--- config.mk ---
export PLATFORM = asap7
export DESIGN_NAME = sram_23k640_ctrl
export DESIGN_NICKNAME = d
export VERILOG_FILES = /design/src/rtl/sram_23k640_pkg.sv /design/src/rtl/sram_23k640_sck_gen.sv /design/src/rtl/sram_23k640_ctrl.sv
export SDC_FILE = /design/constraint.sdc
export NUM_CORES = 1
export LEC_CHECK = 0
export BUFFER_PORTS_ARGS = -buffer_cell BUFx3_ASAP7_75t_R
export CAP_MARGIN = 20
export CORE_MARGIN = 1
export CORE_UTILIZATION = 30
export CORNER = BC
export CTS_CLUSTER_SIZE = 25
export DETAILED_ROUTE_END_ITERATION = 10
export SETUP_SLACK_MARGIN = 2.0
export SLEW_MARGIN = 20
export SYNTH_ARGS = -nofsm -noshare
export SYNTH_HDL_FRONTEND = slang
export SYNTH_SLANG_ARGS = --single-unit
--- constraint.sdc ---
# times in ps, capacitances in fF
create_clock -name i_clk -period 920 [get_ports i_clk]
set_clock_uncertainty 10 [all_clocks]
set_input_delay 184 -clock i_clk [delete_from_list [all_inputs] [get_ports i_clk]]
set_output_delay 184 -clock i_clk [all_outputs]
set_load 1 [all_outputs]
--- src/rtl/sram_23k640_pkg.sv ---
// ---------------------------------------------------------------------------
// sram_23k640_pkg
// Shared definitions for the 23K640 SPI SRAM responder controller:
//   - SPI opcodes for byte-mode READ / WRITE
//   - frame length in bits (opcode + 16-bit address + data byte)
//   - controller FSM state encoding
//   - helper that assembles the 32-bit frame shifted out on SI
// ---------------------------------------------------------------------------
package sram_23k640_pkg;

   localparam logic [7:0] OP_READ   = 8'h03;
   localparam logic [7:0] OP_WRITE  = 8'h02;
   localparam int         FRAME_LEN = 32;
   localparam int         CLK_DIV_W = 8;

   typedef enum logic [2:0] {
      IDLE,
      LEAD,
      SHIFT,
      TRAIL,
      RECOVER
   } state_t;

   // Read frames send a zero byte in the data slot while the device drives SO.
   function automatic logic [31:0] build_frame(input logic       rd_n_wr,
                                               input logic [15:0] addr,
                                               input logic [7:0]  wdata);
      logic [7:0] opcode;
      logic [7:0] data;
      opcode = rd_n_wr ? OP_READ : OP_WRITE;
      data   = rd_n_wr ? 8'h00 : wdata;
      return {opcode, addr, data};
   endfunction

endpackage

--- src/rtl/sram_23k640_sck_gen.sv ---
// ---------------------------------------------------------------------------
// sram_23k640_sck_gen
// SPI clock divider: while enabled, toggles a registered SCK every p_clk_div
// i_clk cycles. When disabled the divider is held at zero and SCK low, so the
// first enabled cycle always starts a fresh low half-period.
// Ports:
//   i_clk   clock
//   i_rst   asynchronous active-high reset
//   i_en    run the divider (SHIFT phase)
//   o_sck   registered SPI clock, idles low
//   o_rise  strobe: SCK goes high at the next i_clk edge
//   o_fall  strobe: SCK goes low at the next i_clk edge
// ---------------------------------------------------------------------------
module sram_23k640_sck_gen
   import sram_23k640_pkg::*;
#(
   parameter int p_clk_div = 2
) (
   input  logic i_clk,
   input  logic i_rst,
   input  logic i_en,
   output logic o_sck,
   output logic o_rise,
   output logic o_fall
);

   localparam logic [CLK_DIV_W-1:0] c_div_last = CLK_DIV_W'(p_clk_div - 1);

   logic [CLK_DIV_W-1:0] cnt_q;
   logic [CLK_DIV_W-1:0] cnt_d;
   logic                 sck_q;
   logic                 sck_d;
   logic                 wrap;

   // Half-period counter 0..D-1; SCK toggles when it wraps.
   always_comb begin
      wrap  = i_en && (cnt_q == c_div_last);
      cnt_d = '0;
      sck_d = 1'b0;
      if (i_en) begin
         cnt_d = wrap ? '0 : cnt_q + 1'b1;
         sck_d = wrap ? ~sck_q : sck_q;
      end
   end

   always_ff @(posedge i_clk or posedge i_rst) begin
      if (i_rst) begin
         cnt_q <= '0;
         sck_q <= 1'b0;
      end else begin
         cnt_q <= cnt_d;
         sck_q <= sck_d;
      end
   end

   assign o_sck  = sck_q;
   assign o_rise = wrap & ~sck_q;
   assign o_fall = wrap & sck_q;

endmodule

--- src/rtl/sram_23k640_ctrl.sv ---
// ---------------------------------------------------------------------------
// sram_23k640_ctrl
// Responder for one 23K640 SPI SRAM. Accepts a single-byte read/write request
// with a valid/accept handshake, runs one SPI mode-0 byte-mode frame
// (CMD, ADDR16, DATA8), then pulses ready (with read data for reads).
// Ports:
//   i_clk, i_rst          clock, asynchronous active-high reset
//   i_valid / o_accept    request handshake (accept is combinational in IDLE)
//   i_rd_n_wr, i_addr,    request fields, captured only in the accept cycle
//   i_wdata
//   o_ready               1-cycle pulse when the frame has completed
//   o_rdata               last byte read; changes only on read completion
//   o_cs_n, o_sck, o_si   registered SPI outputs to the device
//   i_so                  SPI data from the device
// Phase lengths, D = p_clk_div: LEAD D cycles (CS setup), SHIFT 64 SCK
// half-periods, TRAIL D cycles (CS hold), RECOVER D cycles (CS high).
// ---------------------------------------------------------------------------
module sram_23k640_ctrl
   import sram_23k640_pkg::*;
#(
   parameter int p_clk_div = 2
) (
   input  logic        i_clk,
   input  logic        i_rst,
   input  logic        i_valid,
   output logic        o_accept,
   input  logic        i_rd_n_wr,
   input  logic [15:0] i_addr,
   input  logic [7:0]  i_wdata,
   output logic        o_ready,
   output logic [7:0]  o_rdata,
   output logic        o_cs_n,
   output logic        o_sck,
   output logic        o_si,
   input  logic        i_so
);

   localparam logic [CLK_DIV_W-1:0] c_div_last = CLK_DIV_W'(p_clk_div - 1);
   localparam logic [4:0]           c_bit_last = 5'(FRAME_LEN - 1);

   state_t               state_q,  state_d;
   logic [CLK_DIV_W-1:0] wait_q,   wait_d;
   logic [4:0]           bit_q,    bit_d;
   logic [31:0]          frame_q,  frame_d;
   logic [7:0]           rx_q,     rx_d;
   logic [7:0]           rdata_q,  rdata_d;
   logic                 rd_q,     rd_d;
   logic                 ready_q,  ready_d;
   logic                 cs_n_q,   cs_n_d;
   logic                 sample_q, sample_d;
   logic                 accept;
   logic                 sck_rise;
   logic                 sck_fall;

   sram_23k640_sck_gen #(
      .p_clk_div (p_clk_div)
   ) u_sck_gen (
      .i_clk  (i_clk),
      .i_rst  (i_rst),
      .i_en   (state_q == SHIFT),
      .o_sck  (o_sck),
      .o_rise (sck_rise),
      .o_fall (sck_fall)
   );

   // Next-state and datapath. SI is the frame MSB, so shifting the frame on
   // each SCK fall moves SI exactly when SCK drops. SO is sampled at the end
   // of the first SCK-high cycle (sample_q), giving the device a full
   // half-period after its falling-edge update. All 32 SO bits are shifted
   // into rx, so only the data byte remains there at the end of SHIFT.
   always_comb begin
      state_d  = state_q;
      wait_d   = wait_q;
      bit_d    = bit_q;
      frame_d  = frame_q;
      rx_d     = rx_q;
      rdata_d  = rdata_q;
      rd_d     = rd_q;
      ready_d  = 1'b0;
      accept   = 1'b0;
      sample_d = sck_rise;

      if (sample_q) begin
         rx_d = {rx_q[6:0], i_so};
      end

      case (state_q)
         IDLE: begin
            if (i_valid) begin
               accept  = 1'b1;
               frame_d = build_frame(i_rd_n_wr, i_addr, i_wdata);
               rd_d    = i_rd_n_wr;
               wait_d  = '0;
               bit_d   = '0;
               state_d = LEAD;
            end
         end
         LEAD: begin
            if (wait_q == c_div_last) begin
               wait_d  = '0;
               state_d = SHIFT;
            end else begin
               wait_d = wait_q + 1'b1;
            end
         end
         SHIFT: begin
            if (sck_fall) begin
               frame_d = {frame_q[30:0], 1'b0};
               if (bit_q == c_bit_last) begin
                  state_d = TRAIL;
               end else begin
                  bit_d = bit_q + 1'b1;
               end
            end
         end
         TRAIL: begin
            if (wait_q == c_div_last) begin
               wait_d  = '0;
               ready_d = 1'b1;
               if (rd_q) begin
                  rdata_d = rx_q;
               end
               state_d = RECOVER;
            end else begin
               wait_d = wait_q + 1'b1;
            end
         end
         RECOVER: begin
            if (wait_q == c_div_last) begin
               wait_d  = '0;
               state_d = IDLE;
            end else begin
               wait_d = wait_q + 1'b1;
            end
         end
         default: begin
            state_d = IDLE;
         end
      endcase

      // Chip select follows the next state so it is registered yet lands in
      // the first cycle of LEAD and releases in the first cycle of RECOVER.
      cs_n_d = !((state_d == LEAD) || (state_d == SHIFT) || (state_d == TRAIL));
   end

   // State and datapath registers; reset aborts any frame immediately.
   always_ff @(posedge i_clk or posedge i_rst) begin
      if (i_rst) begin
         state_q  <= IDLE;
         wait_q   <= '0;
         bit_q    <= '0;
         frame_q  <= '0;
         rx_q     <= '0;
         rdata_q  <= '0;
         rd_q     <= 1'b0;
         ready_q  <= 1'b0;
         cs_n_q   <= 1'b1;
         sample_q <= 1'b0;
      end else begin
         state_q  <= state_d;
         wait_q   <= wait_d;
         bit_q    <= bit_d;
         frame_q  <= frame_d;
         rx_q     <= rx_d;
         rdata_q  <= rdata_d;
         rd_q     <= rd_d;
         ready_q  <= ready_d;
         cs_n_q   <= cs_n_d;
         sample_q <= sample_d;
      end
   end

   assign o_accept = accept & ~i_rst;
   assign o_ready  = ready_q;
   assign o_rdata  = rdata_q;
   assign o_cs_n   = cs_n_q;
   assign o_si     = frame_q[31];

endmodule

==> impl_metrics.ini, run 1 <==
[yosys]
synth_ff_type = DFFASRHQNx1
synth_fa_ha_area_share_pct = 0
synth_xor_area_share_pct = 1.44
netlist_area_um2 = 55.5
ys_seq_area_share_pct = 52.6
synth_compound_area_share_pct = 21.1
async_flop_share_pct = 100
synthSimpleGateAreaFrac_pct = 18.3
yosys_warnings = 1
syn_avg_cell_area_um2 = 0.155
synth_comb_area_leader = compound AO/OA/AOI/OAI gates
synth_cell_types = 31
ys_ff_latch = 77
netlist_instances = 358

[clock_tree]
clk_pin_slew_worst_paths_ps = 19
cts.repair.resized = 0
cts.path.max_buffers = 2
clk_latency_ps = 48
cts_setup_buffers = 0
tritoncts = done
cts-buffers-inserted = 9
h-tree-depth = 3
cts_hold_buffers = 0
cts_sinks = 77
cts_root_buffer = BUFx4

[routing]
vias = 3612
route.detailed.drc = 0
drtIter0Drc = 58
ant_nets = 0
firstDrtPassIters = 2
route.detailed.wl_per_inst_um = 1.62
wirelength_um = 932
post_drt_via_cell_ratio = 6.26

[sta]
tns_ps = 0
rsz0062_at_grt = no
final.period_utilization_pct = 50.8
worst_slew_pin_slew_ps = 144
hold_viol_final = 0
max_slew_margin_pct = 55.0
setup_violations = 0
fmax_mhz = 2140
fin_ws_ps = 452
finalCriticalPeriod_ps = 468
slew_viol_final = 0

[critical_path]
path_class = in2out
path_max_fanout = 28
cp.required_ps = 726
reg2reg_to = frame_q[14]$_DFFE_PP0P_
r2r_slack_ps = 668
end_kind = output port
worst_setup_path_start_kind = input pin
reg2reg_depth = 5
r2r_start = state_q[2]$_DFF_PP0_
worstPathArrival_ps = 274

[hold_path]
hold_end = frame_q[26]$_DFFE_PP0P_
whs_path_depth = 1
hp-class = reg2reg
min_from = frame_q[26]$_DFFE_PP0P_

[place]
portBuffers = 41
routabilityCongestion = 0.518
place_ws_ps = 451
dp_hpwl_um = 654

[floorplanning]
die_w_um = 15.6
io_pins = 42
start_util_pct = 30.3
core-area_um2 = 183
num_rows = 50
die_y_um = 15.6
die_area_um2 = 243

[power]
cellPowerDensity_nw_per_um2 = 2840
p_leak_nw = 36.8
vdd_ir_drop_max_uv = 850

[cells_and_area]
nets = 501
utilization_pct = 36.1
num_antenna_cells = 0
area_growth_pct = 18.9
drive_above_1_share_pct = 28.5

[global_routing]
track_usage_pct = 4.84
grt_pass1_wl_um = 1560
use_m4_pct = 1.45
busiest_layer = M2
use_m3_pct = 9.56
grt_pass1_vias = 3417
globalRouteOverflowTotal = 0
grt_max_degree = 52
grt_util_m2_pct = 10.4

[job]
maxCapViolCount = 0

[outcome]
status = complete, no violations
-- sequential cells by signal, indices dropped and copies added (netlist names), 3 cells and up --
name / cells
o_rdata: 8
frame_q: 32
wait_q: 8
bit_q: 5
rx_q: 8
u_sck_gen.cnt_q: 8
state_q: 3
-- critical path: stages --
cell	delay, ps
BUFx3	10
INVx2	36
AND3x1	27
BUFx3	13
-- where the power goes --
group	internal, mW	switching, mW
clock	0.0455	0.0466
combinational	0.00413	0.00729
sequential	0.0842	0
total	0.134	0.0538
-- routing by layer --
metal	wire length [µm]	part of all wire, %	up-vias
M7	0	0	-
M6	0	0	0
M5	50	5.4	0
M4	62	6.7	44
M3	454	49	148
M2	364	39	2060
M1	-	-	1360
-- cells in the mapped netlist, types with 2 or more instances --
cell	number	area share, %
DFFASRHQNx1	77	53
NAND2x1	43	6.8
INVx1	41	3.2
OA211x2	24	5.0
AOI21x1	22	4.6
OA21x2	20	3.7
AO21x1	17	2.7
OR3x1	17	2.7
AND3x1	16	2.5
OAI21x1	14	2.9
AND2x2	11	1.7
BUFx2	8	1.1
BUFx6f	7	1.8
AO21x2	6	1.1
AND4x1	4	0.74
NOR2x1	4	0.63
OR2x2	4	0.63
OR4x1	4	0.74
BUFx3	3	0.47
XNOR2x2	3	0.87
AO32x1	2	0.42
XOR2x2	2	0.58
-- final cells by class --
class	instances	area (µm²)
sequential	77	29.2
clock buffer	12	1.56
inverter	41	1.81
tie	77	3.37
timing repair buffer	45	4.20
clock inverter	4	0.335
multi-input combinational	221	22.6
tap	100	2.92
fill	910	117
-- through the flow --
stage | total power [mW] | cells | cell area, µm² | hold slack [ps]
3_5_place_dp | 0.0982 | 561 | 64.1 | 27.9
6_report | 0.188 | 577 | 66.0 | 27.5
4_1_cts | 0.189 | 577 | 66.0 | 28.1
3_3_place_gp | 0.0982 | 559 | 63.7 | 27.3
2_1_floorplan | 0.0937 | 434 | 58.8 | 26.2
5_1_grt | 0.193 | 577 | 66.0 | 29.0
-- how the worst max path moves through the flow --
stage / start / endpoint / slack (ps) / cells after the start
2_1_floorplan: i_rst / o_accept / 333 / 2
5_1_grt: i_rst / o_accept / 449 / 4
4_1_cts: i_rst / o_accept / 451 / 4
3_5_place_dp: i_rst / o_accept / 451 / 4
3_3_place_gp: i_rst / o_accept / 452 / 4
6_report: i_rst / o_accept / 452 / 4
-- layout by cell type, fill, tap and decap left out, types with 2 or more instances in the layout --
cell / count
AND2x2: 11
AND3x1: 16
OR2x2: 4
OA211x2: 24
AO21x1: 17
INVx1: 40
AND4x1: 4
TIEHIx1: 77
OR4x1: 4
OA21x2: 20
XNOR2x2: 3
AO32x1: 2
NOR2x1: 4
AO21x2: 6
OR3x1: 17
NAND2x1: 43
BUFx12: 3
BUFx4: 9
DFFASRHQNx1: 77
XOR2x2: 2
BUFx3: 43
INVx3: 2
OAI21x1: 14
AOI21x1: 22
-- cell families after synthesis --
family	after synthesis
buffers and inverters	59
flip-flops	77
other	1
XOR/XNOR	5
AND/OR/NAND/NOR	109
AO/OA/AOI/OAI	107
Note: power is estimated with default switching activity, not from simulation.
==> run 2: changes to the inputs <==
==> constraint.sdc (replaced) <==
# times in ps, capacitances in fF
create_clock -name i_clk -period 420 [get_ports i_clk]
set_clock_uncertainty 10 [all_clocks]
set_input_delay 84 -clock i_clk [delete_from_list [all_inputs] [get_ports i_clk]]
set_output_delay 84 -clock i_clk [all_outputs]
set_load 1 [all_outputs]
==> impl_metrics.ini, run 2 (synthesis gave the netlist of run 1 again) <==
[clock_tree]
clk_latency_ps = 47
tritoncts = done
cts.path.max_buffers = 2
cts_hold_buffers = 0
cts.repair.resized = 0
clk_pin_slew_worst_paths_ps = 18
cts_root_buffer = BUFx4
cts_setup_buffers = 0
h-tree-depth = 3
cts_sinks = 77
cts-buffers-inserted = 9

[hold_path]
hp-class = reg2reg

[routing]
post_drt_via_cell_ratio = 6.20
route.detailed.drc = 0
ant_nets = 0
vias = 3580
drtIter0Drc = 75
firstDrtPassIters = 4
route.detailed.wl_per_inst_um = 1.61
wirelength_um = 928

[global_routing]
grt_util_m2_pct = 10.6
grt_max_degree = 63
track_usage_pct = 4.81
grt_pass1_wl_um = 1560
use_m4_pct = 1.14
grt_pass1_vias = 3401
busiest_layer = M2
globalRouteOverflowTotal = 0
use_m3_pct = 9.59

[power]
p_leak_nw = 36.4
vdd_ir_drop_max_uv = 1550
cellPowerDensity_nw_per_um2 = 6190

[floorplanning]
num_rows = 50
core-area_um2 = 183
die_w_um = 15.6
start_util_pct = 30.3
io_pins = 42
die_y_um = 15.6
die_area_um2 = 243

[cells_and_area]
area_growth_pct = 18.6
largest_reg_flops = 32
multi_input_area_um2 = 22.6
num_antenna_cells = 0
fin_area_um2 = 65.9
fillers = 879
final_cell_mix = DFFASRHQNx1, TIEHIx1, BUFx3
seq_area_um2 = 29.2
drive_above_1_share_pct = 28.5
nets = 501
top_register = frame_q

[job]
maxCapViolCount = 0

[sta]
slew_viol_final = 0
final.period_utilization_pct = 65.4
rsz0062_at_grt = no
worst_slew_pin_slew_ps = 151
setup_violations = 0
tns_ps = 0
finalCriticalPeriod_ps = 275
hold_viol_final = 0
max_slew_margin_pct = 52.8
fmax_mhz = 3640

[critical_path]
end_kind = output port
cp.required_ps = 326
worst_setup_path_start_kind = flop
worstPathArrival_ps = 181
path_max_fanout = 8
path_class = reg2out

[outcome]
status = complete, no violations

[place]
portBuffers = 41
dp_hpwl_um = 655
routabilityCongestion = 0.522
place_area_um2 = 64.0
-- run 2: final cells by class --
class	count	area share, %
inverters	41	2.75
well taps	100	4.43
clock buffers	14	2.59
repair buffers	45	6.20
multi-input cells	221	34.4
clock inverters	2	0.244
flip-flops and latches	77	44.3
tie cells	77	5.11
-- run 2: where the power goes --
group          internal [mW]  switching [mW]
Combinational        0.00903          0.0160
Clock                  0.102          0.0953
Sequential             0.185               0
Total                  0.296           0.111
-- run 2: path summary, 6_finish.rpt --
kind                                    startpoint                       to  slack (ps)  cells after the start
min in group asynchronous                    i_rst    wait_q[2]$_DFFE_PP0P_          34                      2
max in group asynchronous                    i_rst         o_cs_n$_DFF_PP1_         254                      3
hold / removal             frame_q[26]$_DFFE_PP0P_  frame_q[26]$_DFFE_PP0P_          28                      1
setup reg to reg              state_q[2]$_DFF_PP0_  frame_q[17]$_DFFE_PP0P_         170                      5
hold reg to reg            frame_q[26]$_DFFE_PP0P_  frame_q[26]$_DFFE_PP0P_          28                      1
setup / recovery              state_q[2]$_DFF_PP0_                 o_accept         145                      3
-- run 2: metal layers --
metal	vias to the layer above	wire length, µm
M1	1360	-
M7	-	0
M2	2028	356
M3	149	464
M5	0	52
M6	0	0
M4	43	54
-- run 2: stage by stage --
stage	hold slack, ps	std cells	util, %	worst slack [ps]	power, mW
floorplan	26.2	434	-	32.9	0.205
global placement	27.4	560	34.8	151	0.215
detailed placement	27.4	561	35.0	166	0.215
CTS	27.9	577	36.0	143	0.411
global route	28.8	577	36.0	138	0.420
finish	27.8	577	36.0	145	0.407
-- run 2: worst max-delay path, cell delays in order (launching register included) --
cell,delay (ps)
DFFASRHQNx1,63
AND3x2,36
AND3x1,21
BUFx3,13
==> run 3: changes to the inputs <==
==> constraint.sdc (replaced) <==
# times in ps, capacitances in fF
create_clock -name i_clk -period 235 [get_ports i_clk]
set_clock_uncertainty 10 [all_clocks]
set_input_delay 47 -clock i_clk [delete_from_list [all_inputs] [get_ports i_clk]]
set_output_delay 47 -clock i_clk [all_outputs]
set_load 1 [all_outputs]
==> impl_metrics.ini, run 3 (synthesis gave the netlist of run 1 again) <==
[sta]
final.period_utilization_pct = 96.6
slew_viol_final = 0
tns_ps = 0
max_slew_margin_pct = 33.1
rsz0062_at_grt = no
setup_violations = 0
worst_slew_pin_slew_ps = 214
hold_viol_final = 0
fmax_mhz = 4410
finalCriticalPeriod_ps = 227

[outcome]
status = complete, no violations

[global_routing]
grt_pass1_vias = 3505
track_usage_pct = 4.91
grt_max_degree = 78
globalRouteOverflowTotal = 0
grt_pass1_wl_um = 1570

[routing]
post_drt_via_cell_ratio = 6.17
wirelength_um = 937
drtIter0Drc = 67
m2_length_um = 370
m3WireLength_um = 461
route.detailed.wl_per_inst_um = 1.59
ant_nets = 0
dr_wl_m4_um = 50
top_layer_used = M5
route.detailed.drc = 0
firstDrtPassIters = 4
vias = 3632

[critical_path]
cp.required_ps = 259
worst-path-buf-inv = 2
cp_slowest_cell = DFFASRHQNx1
path_delay_family = compound AO/OA/AOI/OAI gates
end_kind = flop
crit_chain = AND3x2 -> BUFx3 -> AND2x4 -> AO21x2 -> BUFx6f -> OA211x2 -> AOI21x1
path_class = reg2reg
worst_setup_path_start_kind = flop
path_depth = 7
reg2reg_depth = 7
worstPathArrival_ps = 251
path_max_fanout = 20
cp_slowest_stage_delay_ps = 54

[place]
dp_hpwl_um = 657
place_area_um2 = 65.0
routabilityCongestion = 0.515
portBuffers = 41

[clock_tree]
clk_pin_slew_worst_paths_ps = 18
cts_root_buffer = BUFx4
cts.path.max_buffers = 2
cts_sinks = 77
cts-buffers-inserted = 9
tritoncts = done
h-tree-depth = 3
clk_latency_ps = 49
cts.repair.resized = 0

[power]
clkPwrFrac_pct = 48.3
p_leak_nw = 38.0
p_comb_share_pct = 6.3
fin_total_pwr_mw = 0.726
cellPowerDensity_nw_per_um2 = 10800
swShare_pct = 29.0
vdd_ir_drop_max_uv = 2390
p_seq_share_pct = 45.4
intPower_mw = 0.515
power.net_switching_mw = 0.211

[hold_path]
whs_path_depth = 2
hp-class = in2reg

[floorplanning]
die_w_um = 15.6
die_y_um = 15.6
die_area_um2 = 243
num_rows = 50
core-area_um2 = 183
start_util_pct = 30.3
io_pins = 42

[cells_and_area]
area_growth_pct = 20.6
nets = 513
largest_reg_flops = 32
top_register = frame_q
drive_above_1_share_pct = 30.3
num_antenna_cells = 0
fin_area_um2 = 67.0
final_cell_mix = DFFASRHQNx1, TIEHIx1, BUFx3

[job]
maxCapViolCount = 0
run 3: cell count changes in the layout (fill, tap and decap cells not counted), sizes merged:
| cell | previous run | this run |
|---|---|---|
| INV | 43 | 45 |
| BUF | 59 | 69 |
run 3: what timing repair did:
item | in CTS | in global routing
hold endpoints to repair | 1 | 0
endpoints found under the setup margin | 1 | 0
setup buffers | 2 | 0
hold buffers | 1 | 0
run 3: final timing paths:
check	start	end	slack [ps]
max in group asynchronous	i_rst	o_cs_n$_DFF_PP1_	104
min in group asynchronous	i_rst	wait_q[3]$_DFFE_PP0P_	3
max	state_q[1]$_DFF_PP0_	frame_q[7]$_DFFE_PP0P_	8
max reg2reg	state_q[1]$_DFF_PP0_	frame_q[7]$_DFFE_PP0P_	8
min	i_wdata[0]	frame_q[0]$_DFFE_PP0P_	3
min reg2reg	frame_q[28]$_DFFE_PP0P_	frame_q[28]$_DFFE_PP0P_	27
run 3: area by class of cell:
class	count	area, µm²
timing repair buffer	57	5.21
tie	77	3.37
multi-input combinational	221	22.6
clock inverter	4	0.335
fill	889	116
inverter	41	1.81
clock buffer	12	1.50
tap	100	2.92
sequential	77	29.2
run 3: power by group through the flow:
stage	clock, mW	combinational (mW)	sequential (mW)
2_1_floorplan	0	0.0256	0.340
3_3_place_gp	0	0.0450	0.340
3_5_place_dp	0	0.0451	0.340
4_1_cts	0.357	0.0455	0.330
5_1_grt	0.370	0.0486	0.329
6_report	0.351	0.0454	0.330
run 3: through the flow:
step | std cells | hold slack, ps | util (%) | setup WS (ps)
after global routing | 589 | 0.0567 | 36.6 | 5.58
after detailed placement | 571 | 27.4 | 35.5 | 24.7
after CTS | 589 | 0.907 | 36.6 | 9.58
final | 589 | 2.63 | 36.6 | 8.01
after global placement | 571 | 27.2 | 35.5 | 25.6
after floorplan | 434 | 26.2 | - | 12.7
run 3: metal layers:
layer  vias to the layer above  GRT usage [%]
M1                        1384              -
M2                        2074           10.6
M3                         127           9.66
M4                          47           1.22
M5                           0           2.66
M6                           0              0
M7                           -              0
